[config.mk]
export PLATFORM = ihp-sg13g2
export DESIGN_NAME = hub75_capture
export DESIGN_NICKNAME = d
export VERILOG_FILES = /design/src/rtl/hub75_capture.sv
export SDC_FILE = /design/constraint.sdc
export NUM_CORES = 2
export LEC_CHECK = 0
export BUFFER_PORTS_ARGS = -buffer_cell sg13g2_buf_2
export CAP_MARGIN = 20
export CORE_ASPECT_RATIO = 1.2
export CORE_MARGIN = 18
export CORE_UTILIZATION = 24
export CTS_CLUSTER_DIAMETER = 40
export DETAILED_ROUTE_END_ITERATION = 10
export GPL_TIMING_DRIVEN = 0
export PLACE_DENSITY_LB_ADDON = 0.15
export SYNTH_ARGS = -nofsm -noshare
export SYNTH_HDL_FRONTEND = slang
export SYNTH_SLANG_ARGS = --single-unit
[constraint.sdc]
create_clock -name clk -period 2.1 [get_ports clk]
set_input_delay 0.42 -clock clk [delete_from_list [all_inputs] [get_ports clk]]
set_output_delay 0.42 -clock clk [all_outputs]
set_load 0.005 [all_outputs]
[src/rtl/hub75_capture.sv]
`default_nettype none
// ============================================================================
// Module   : hub75_capture
// Brief    : HUB75 receive-side model. Oversamples the panel bus, rebuilds the
//            shift chain and commits latched rows into a 16x32x3 frame buffer.
// Revision : 1.0 - initial release
// ============================================================================
module hub75_capture #(
    parameter int COLS      = 32,
    parameter int ROWS_HALF = 8
) (
    input  logic       clk,
    input  logic       reset,
    input  logic [5:0] rgb,
    input  logic       outclk,
    input  logic       lat,
    input  logic       oe,
    input  logic [2:0] abc,
    input  logic [3:0] rd_row,
    input  logic [4:0] rd_col,
    output logic [2:0] rd_rgb,
    output logic       row_commit,
    output logic [2:0] commit_row,
    output logic       frame_done,
    output logic       err_short,
    output logic       err_lat_lit,
    input  logic       err_clr
);

    localparam logic [5:0] c_cols     = 6'(COLS);
    localparam logic [2:0] c_last_row = 3'(ROWS_HALF - 1);
    localparam int         c_rows     = 2 * ROWS_HALF;

    typedef enum logic [0:0] {
        ST_ALIGN = 1'b0,
        ST_RUN   = 1'b1
    } state_t;

    // Bus bit map: rgb[5:0], outclk[6], lat[7], oe[8], abc[11:9]
    logic [11:0] w_async;
    logic [11:0] r_sync1;
    logic [11:0] r_sync2;
    logic [1:0]  r_edge3;

    logic [5:0]  w_rgb_s;
    logic        w_oe_s;
    logic [2:0]  w_abc_s;
    logic        w_shift;
    logic        w_lat_rise;

    logic [5:0]  r_chain      [COLS];
    logic [5:0]  w_chain_next [COLS];
    logic [5:0]  r_cnt;
    logic [5:0]  w_cnt_next;

    state_t      r_state;
    state_t      w_state_next;
    logic        w_commit;
    logic        w_set_short;
    logic        w_set_lit;

    logic [2:0]  r_fb [c_rows][COLS];
    logic [3:0]  w_top_row;
    logic [3:0]  w_bot_row;

    assign w_async = {abc, oe, lat, outclk, rgb};

    always_ff @(posedge clk) begin
        if (reset) begin
            r_sync1 <= '0;
            r_sync2 <= '0;
            r_edge3 <= '0;
        end else begin
            r_sync1 <= w_async;
            r_sync2 <= r_sync1;
            r_edge3 <= r_sync2[7:6];
        end
    end

    assign w_rgb_s    = r_sync2[5:0];
    assign w_oe_s     = r_sync2[8];
    assign w_abc_s    = r_sync2[11:9];
    assign w_shift    = r_sync2[6] & ~r_edge3[0];
    assign w_lat_rise = r_sync2[7] & ~r_edge3[1];
    assign w_top_row  = {1'b0, w_abc_s};
    assign w_bot_row  = {1'b1, w_abc_s};

    // Post-shift view of the chain, so a coincident latch commits the new pixel
    always_comb begin
        for (int i = 0; i < COLS; i++) begin
            w_chain_next[i] = r_chain[i];
        end
        if (w_shift) begin
            w_chain_next[0] = w_rgb_s;
            for (int i = 1; i < COLS; i++) begin
                w_chain_next[i] = r_chain[i-1];
            end
        end
    end

    always_comb begin
        w_cnt_next = r_cnt;
        if (w_shift && (r_cnt != c_cols)) begin
            w_cnt_next = r_cnt + 6'd1;
        end
    end

    always_ff @(posedge clk) begin
        if (reset) begin
            for (int i = 0; i < COLS; i++) begin
                r_chain[i] <= '0;
            end
            r_cnt <= '0;
        end else begin
            for (int i = 0; i < COLS; i++) begin
                r_chain[i] <= w_chain_next[i];
            end
            r_cnt <= w_lat_rise ? 6'd0 : w_cnt_next;
        end
    end

    always_ff @(posedge clk) begin
        if (reset) begin
            r_state <= ST_ALIGN;
        end else begin
            r_state <= w_state_next;
        end
    end

    always_comb begin
        w_state_next = r_state;
        w_commit     = 1'b0;
        w_set_short  = 1'b0;
        w_set_lit    = 1'b0;
        case (r_state)
            ST_ALIGN: begin
                if (w_lat_rise) begin
                    w_state_next = ST_RUN;
                end
            end
            ST_RUN: begin
                if (w_lat_rise) begin
                    if (w_cnt_next == c_cols) begin
                        w_commit = 1'b1;
                    end else begin
                        w_set_short = 1'b1;
                    end
                    w_set_lit = ~w_oe_s;
                end
            end
            default: begin
                w_state_next = ST_ALIGN;
            end
        endcase
    end

    always_ff @(posedge clk) begin
        if (reset) begin
            for (int r = 0; r < c_rows; r++) begin
                for (int c = 0; c < COLS; c++) begin
                    r_fb[r][c] <= '0;
                end
            end
        end else if (w_commit) begin
            for (int c = 0; c < COLS; c++) begin
                r_fb[w_top_row][c] <= w_chain_next[c][5:3];
                r_fb[w_bot_row][c] <= w_chain_next[c][2:0];
            end
        end
    end

    // Registered read sees pre-commit contents when it collides with a write
    always_ff @(posedge clk) begin
        if (reset) begin
            rd_rgb <= '0;
        end else begin
            rd_rgb <= r_fb[rd_row][rd_col];
        end
    end

    always_ff @(posedge clk) begin
        if (reset) begin
            row_commit  <= 1'b0;
            frame_done  <= 1'b0;
            commit_row  <= '0;
            err_short   <= 1'b0;
            err_lat_lit <= 1'b0;
        end else begin
            row_commit <= w_commit;
            frame_done <= w_commit && (w_abc_s == c_last_row);
            if (w_commit) begin
                commit_row <= w_abc_s;
            end
            if (err_clr) begin
                err_short   <= 1'b0;
                err_lat_lit <= 1'b0;
            end else begin
                if (w_set_short) begin
                    err_short <= 1'b1;
                end
                if (w_set_lit) begin
                    err_lat_lit <= 1'b1;
                end
            end
        end
    end

endmodule
`default_nettype wire

* Word-level counts from Yosys, hierarchy flattened *
Memory sizes are Yosys's and may differ from the RTL's.
Index checks and enable logic that the tools add are counted.

storage, ports and cells
  register bits after elaboration = 43
  memories kept = 2
  word-level logic and storage cells = 121
  memory bits (writable) = 1728

operators by class
  mux-type cells = 59
  add/sub/neg operators = 1
  reduce and logical (&&, ||, !) cells = 6
  bitwise operators = 38
  $lt $le $gt $ge = 1
  equal/unequal tests = 3

memories
  name     words  bits a word  read ports  clocked after Yosys merged registers in  write ports  line  RTL
  r_fb     16     96           1           0                                        16           62    logic [2:0] r_fb [c_rows][COLS];
  r_chain  32     6            32          0                                        32           51    logic [5:0] r_chain [COLS];

operators with widths
  kind                                                            count
  6-bit two-way mux                                               33
  192-bit two-way mux                                             1
  96-bit two-way mux                                              2
  96-bit OR reduction                                             2
  1-bit bitwise OR                                                32
  1-bit two-way mux                                               18
  3-bit binary-select mux with 5-bit select                       1
  4-bit two-way mux                                               2
  6-bit by 1-bit adder with 6-bit output (second input constant)  1
  6-bit == test (second input constant)                           1
  6-bit greater-or-equal comparator (second input constant)       1
  3-bit two-way mux                                               2
  6-bit != test (second input constant)                           1
  5-bit inverter with 6-bit output                                1
  2-bit OR reduction                                              2
  3-bit == test (second input constant)                           1
  1-bit inverter                                                  3
  1-bit bitwise AND                                               2
  1-bit logical AND                                               2

* Longest topological paths before layout *
  depth after elaboration = 13
  mapped depth = 15
  gate-level depth less buffers = 8

* Least setup slack after synthesis *
Ideal clock, no wire load.

  path type = in2reg
  start point = input rd_row[2]
  end point = register rd_rgb[1]
  data arrival time = 1.871 ns
  stages on the path = 10
  setup time = 0.124 ns
  setup slack = 0.105 ns
  cell sequence = buf_2 > buf_2 > buf_2 > buf_4 > mux4_1 > mux4_1 > nand2b_1 > a22oi_1 > nand3_1 > or4_1

on the way
  cells in the longest elaborated chain, start to end = 4

ends and longest elaborated chain
  item                                                  line  RTL
  start: declaration                                    19    input logic [3:0] rd_row,
  memory read 16 x 96 bit                               -
  3-bit binary-select mux with 5-bit select             177   rd_rgb <= r_fb[rd_row][rd_col];
  3-bit two-way mux (implied by the code) (2 in a row)  177
  end signal: assignment                                177
  end: declaration                                      21    output logic [2:0] rd_rgb,

Every way passes these cells. The select of a mux whose other input is x is not followed.
A chain may end at the register's enable or synchronous reset.

* Worst setup path after layout *
  start point = input rd_col[2]
  end point = register rd_rgb[0]

on the way
  cells in the longest elaborated chain, start to end = 4

ends and longest elaborated chain
  item                                                    line  RTL
  start: declaration                                      20    input logic [4:0] rd_col,
  5-bit inverter with 6-bit output (implied by the code)  177
  3-bit binary-select mux with 5-bit select               177
  3-bit two-way mux (implied by the code) (2 in a row)    177

Every way passes these cells. The select of a mux whose other input is x is not followed.

==> reports/summary.txt <==
Status = finished, violations left
Violated checks = fanout limit, setup timing
Yosys warns = 1
First-pass GRT wire length = 974 mm
Vias in the first global route = 75300
Drt first-iter violations = 9102
Final HPWL DP = 618 mm
Hold depth = 1
Mapped Cells = 7503
Dpl cells = 10200
Final std cells w/o fill = 11500
Synth Area per Inst = 20.9 um2
Grt ovf = 0
CTS tree = done
Final Skew = 0.0219 ns
Power after layout = 106 mW
Worst vdd ir = 0.0293 V
Top achievable clock speed = 348 MHz
Detail Route Antenna Nets = 0
Tcrit/Tclk final = 137%
CP max FO = 8
Num Clock Sinks = 1771
DIE AREA = 713000 um2
Cell area after synthesis = 157000 um2
Min-Delay Path Class = reg2reg
Clock buffer depth = 4
Via density = 6.98
Share of cells above drive strength 1 = 20.4%
Core area = 649000 um2
Initial antenna violation count = 52
Max-cap violations = 0
Max-fanout violation count = 7
FP Rows = 233
Final-report setup violation count = 779
H-Tree Depth = 6
Rel. slew slack = 64.6%
Worst r2r path cells = 19
RSZ-0062 raised after global routing = true
CP most frequent cell = buf_1
Pins over their slew limit = 0
Clock input transition at the sequential cells of the worst setup and hold paths = 0.02 ns
Worst path arrival time = 3.17 ns
Cell family with most CP delay = simple AND/OR/NAND/NOR gates
Kind of critical path = in2reg
Detailed Route WL = 787 mm
Vias = 80200
Tmin final = 2.87 ns
Chip Height = 921 um
Register area share after synthesis = 55.4%
Worst setup margin = -0.773 ns
TritonCTS Buffers = 506
# Taps = 0
Netlist cell types = 36
Crit-path cells = buf_1, buf_1, buf_1, nand2_1, nor4_1, nor3_1, nand4_1, nand4_1, or4_1, nand3_1
CP endpoint kind = flop
Area grow syn2layout = 48.9%
Critical Path Stages = 10
Die width = 774 um
Largest net degree at the start of global routing = 9
Ports = 34
Least-Margin Pin Slew = 0.886 ns
Initial Util = 24.1%
Power per cell area = 455 nW/um2
Routability cong. = 0.522
Port bufs = 26
Lkg Pwr = 28100 nW
Req. time, crit path = 2.40 ns
Total GRT Usage = 13.7%
Buffers and inverters on the worst path = 3
WL/cell = 68.4 um
Critical Path Start Type = primary input
DR DRC count = 0
Hold_ws = 0.255 ns
Worst-Skew Late Latency = 0.49 ns
FF+latch count, synth = 1771
1st-pass router iterations = 6
CTS Root Cell = buf_16
Ys flop type = dfrbpq_1
Slowest CP cell = nand2_1
Slowest stage delay, CP = 0.63 ns
NumNets Final = 11200
Final Hold Fails = 0
Final TNS setup = -38.83 ns
## area by class of cell
class	count	area [um2]
diodes	30	163
plain buffers	916	17700
clock buffers	580	25200
clock inverters	256	1730
fillers	40000	416000
inverters	18	98.0
multi-input cells	4761	59500
flip-flops and latches	1771	86800
tie cells	1771	12900
repair buffers	1399	29400
## synthesized netlist by cell type, drive strengths merged (70+ instances only)
cell type | count | area [um2]
dfrbpq | 1771 | 86800
o21ai | 1631 | 14800
nand3b | 1347 | 17100
buf | 952 | 11000
mux4 | 368 | 14000
nand2 | 275 | 2000
nor2 | 263 | 1910
a21oi | 231 | 2100
and2 | 204 | 1850
nand2b | 100 | 907
nand3 | 72 | 653
mux2 | 70 | 1270
## metal layers
metal	part of all wire [%]	track usage [%]	routed length [um]	vias up
Metal4	10	3.09	79500	290
Metal5	1.0	0.458	8250	-
Metal3	42	21.2	334000	4775
Metal1	-	-	-	34900
Metal2	46	31.2	365000	40200
## flip-flops by register name, summed over array words and instances (netlist names), 2 cells and up
register    count
r_chain       192
rd_rgb          3
commit_row      3
r_sync2        12
r_fb         1536
r_edge3         2
r_cnt           6
r_sync1        12
## what timing repair did
| action | CTS | global route |
|---|---|---|
| hold buffers | 13 | 0 |
| setup endpoints to repair | 1694 | 1601 |
| gates resized for setup | 1972 | 856 |
| setup buffers | 284 | 220 |
| pin swaps | 96 | 116 |
| hold endpoints to repair | 14 | 0 |
## worst paths after layout
| kind | startpoint | endpoint | slack, ns |
|---|---|---|---|
| setup / recovery | rd_col[2] | rd_rgb[0] | -0.77 |
| hold / removal | r_sync1[10] | r_sync2[10] | 0.25 |
| setup reg to reg | r_sync2[6] | r_fb[11][74] | -0.15 |
| hold reg to reg | r_sync1[10] | r_sync2[10] | 0.25 |
## metrics by stage
stage	utilization (%)	worst slack [ns]	area [um2]
after floorplan	-	0.105	170000
after global placement	26.1	-2.49	170000
after detailed placement	27.3	-3.86	177000
after CTS	34.4	-0.417	223000
after global routing	35.9	-0.456	233000
final	35.9	-0.773	233000
## power by group
part,internal (mW),switching (mW),total [mW]
Combinational,2.34,3.29,5.63
Clock,38.7,15.9,54.7
Sequential,45.8,0.00526,45.8
## placed cells by master, fill, tap and decap left out, drive strengths merged
master and instances:
or4 5, nand3b 1347, and2 204, xor2 2, nor2b 48, a21oi 231
dfrbpq 1771, antennanp 30, inv 274, mux2 70, nand4 26, tiehi 1771
nand3 72, buf 2882, or2 5, nand2 275, and3 2, o21ai 1631
dlygate4sd3 13, nor3 19, xnor2 2, nor4 12, a221oi 32, or3 1
and4 2, nand2b 100, a21o 8, a22oi 36, nor2 263, mux4 368
## cell families (layout without fill, tap and decap cells)
| kind of cell | Yosys count | in the layout | synth area share [%] |
|---|---|---|---|
| flip-flops | 1771 | 1771 | 55.4 |
| XOR/XNOR | 4 | 4 | 0.0370 |
| buffers and inverters | 970 | 3169 | 7.08 |
| other | 1 | 1801 | 0.00463 |
| AND/OR/NAND/NOR | 2381 | 2381 | 16.4 |
| multiplexers | 438 | 438 | 9.76 |
| AO/OA/AOI/OAI | 1938 | 1938 | 11.4 |
Note: power is estimated with default switching activity, not from simulation.
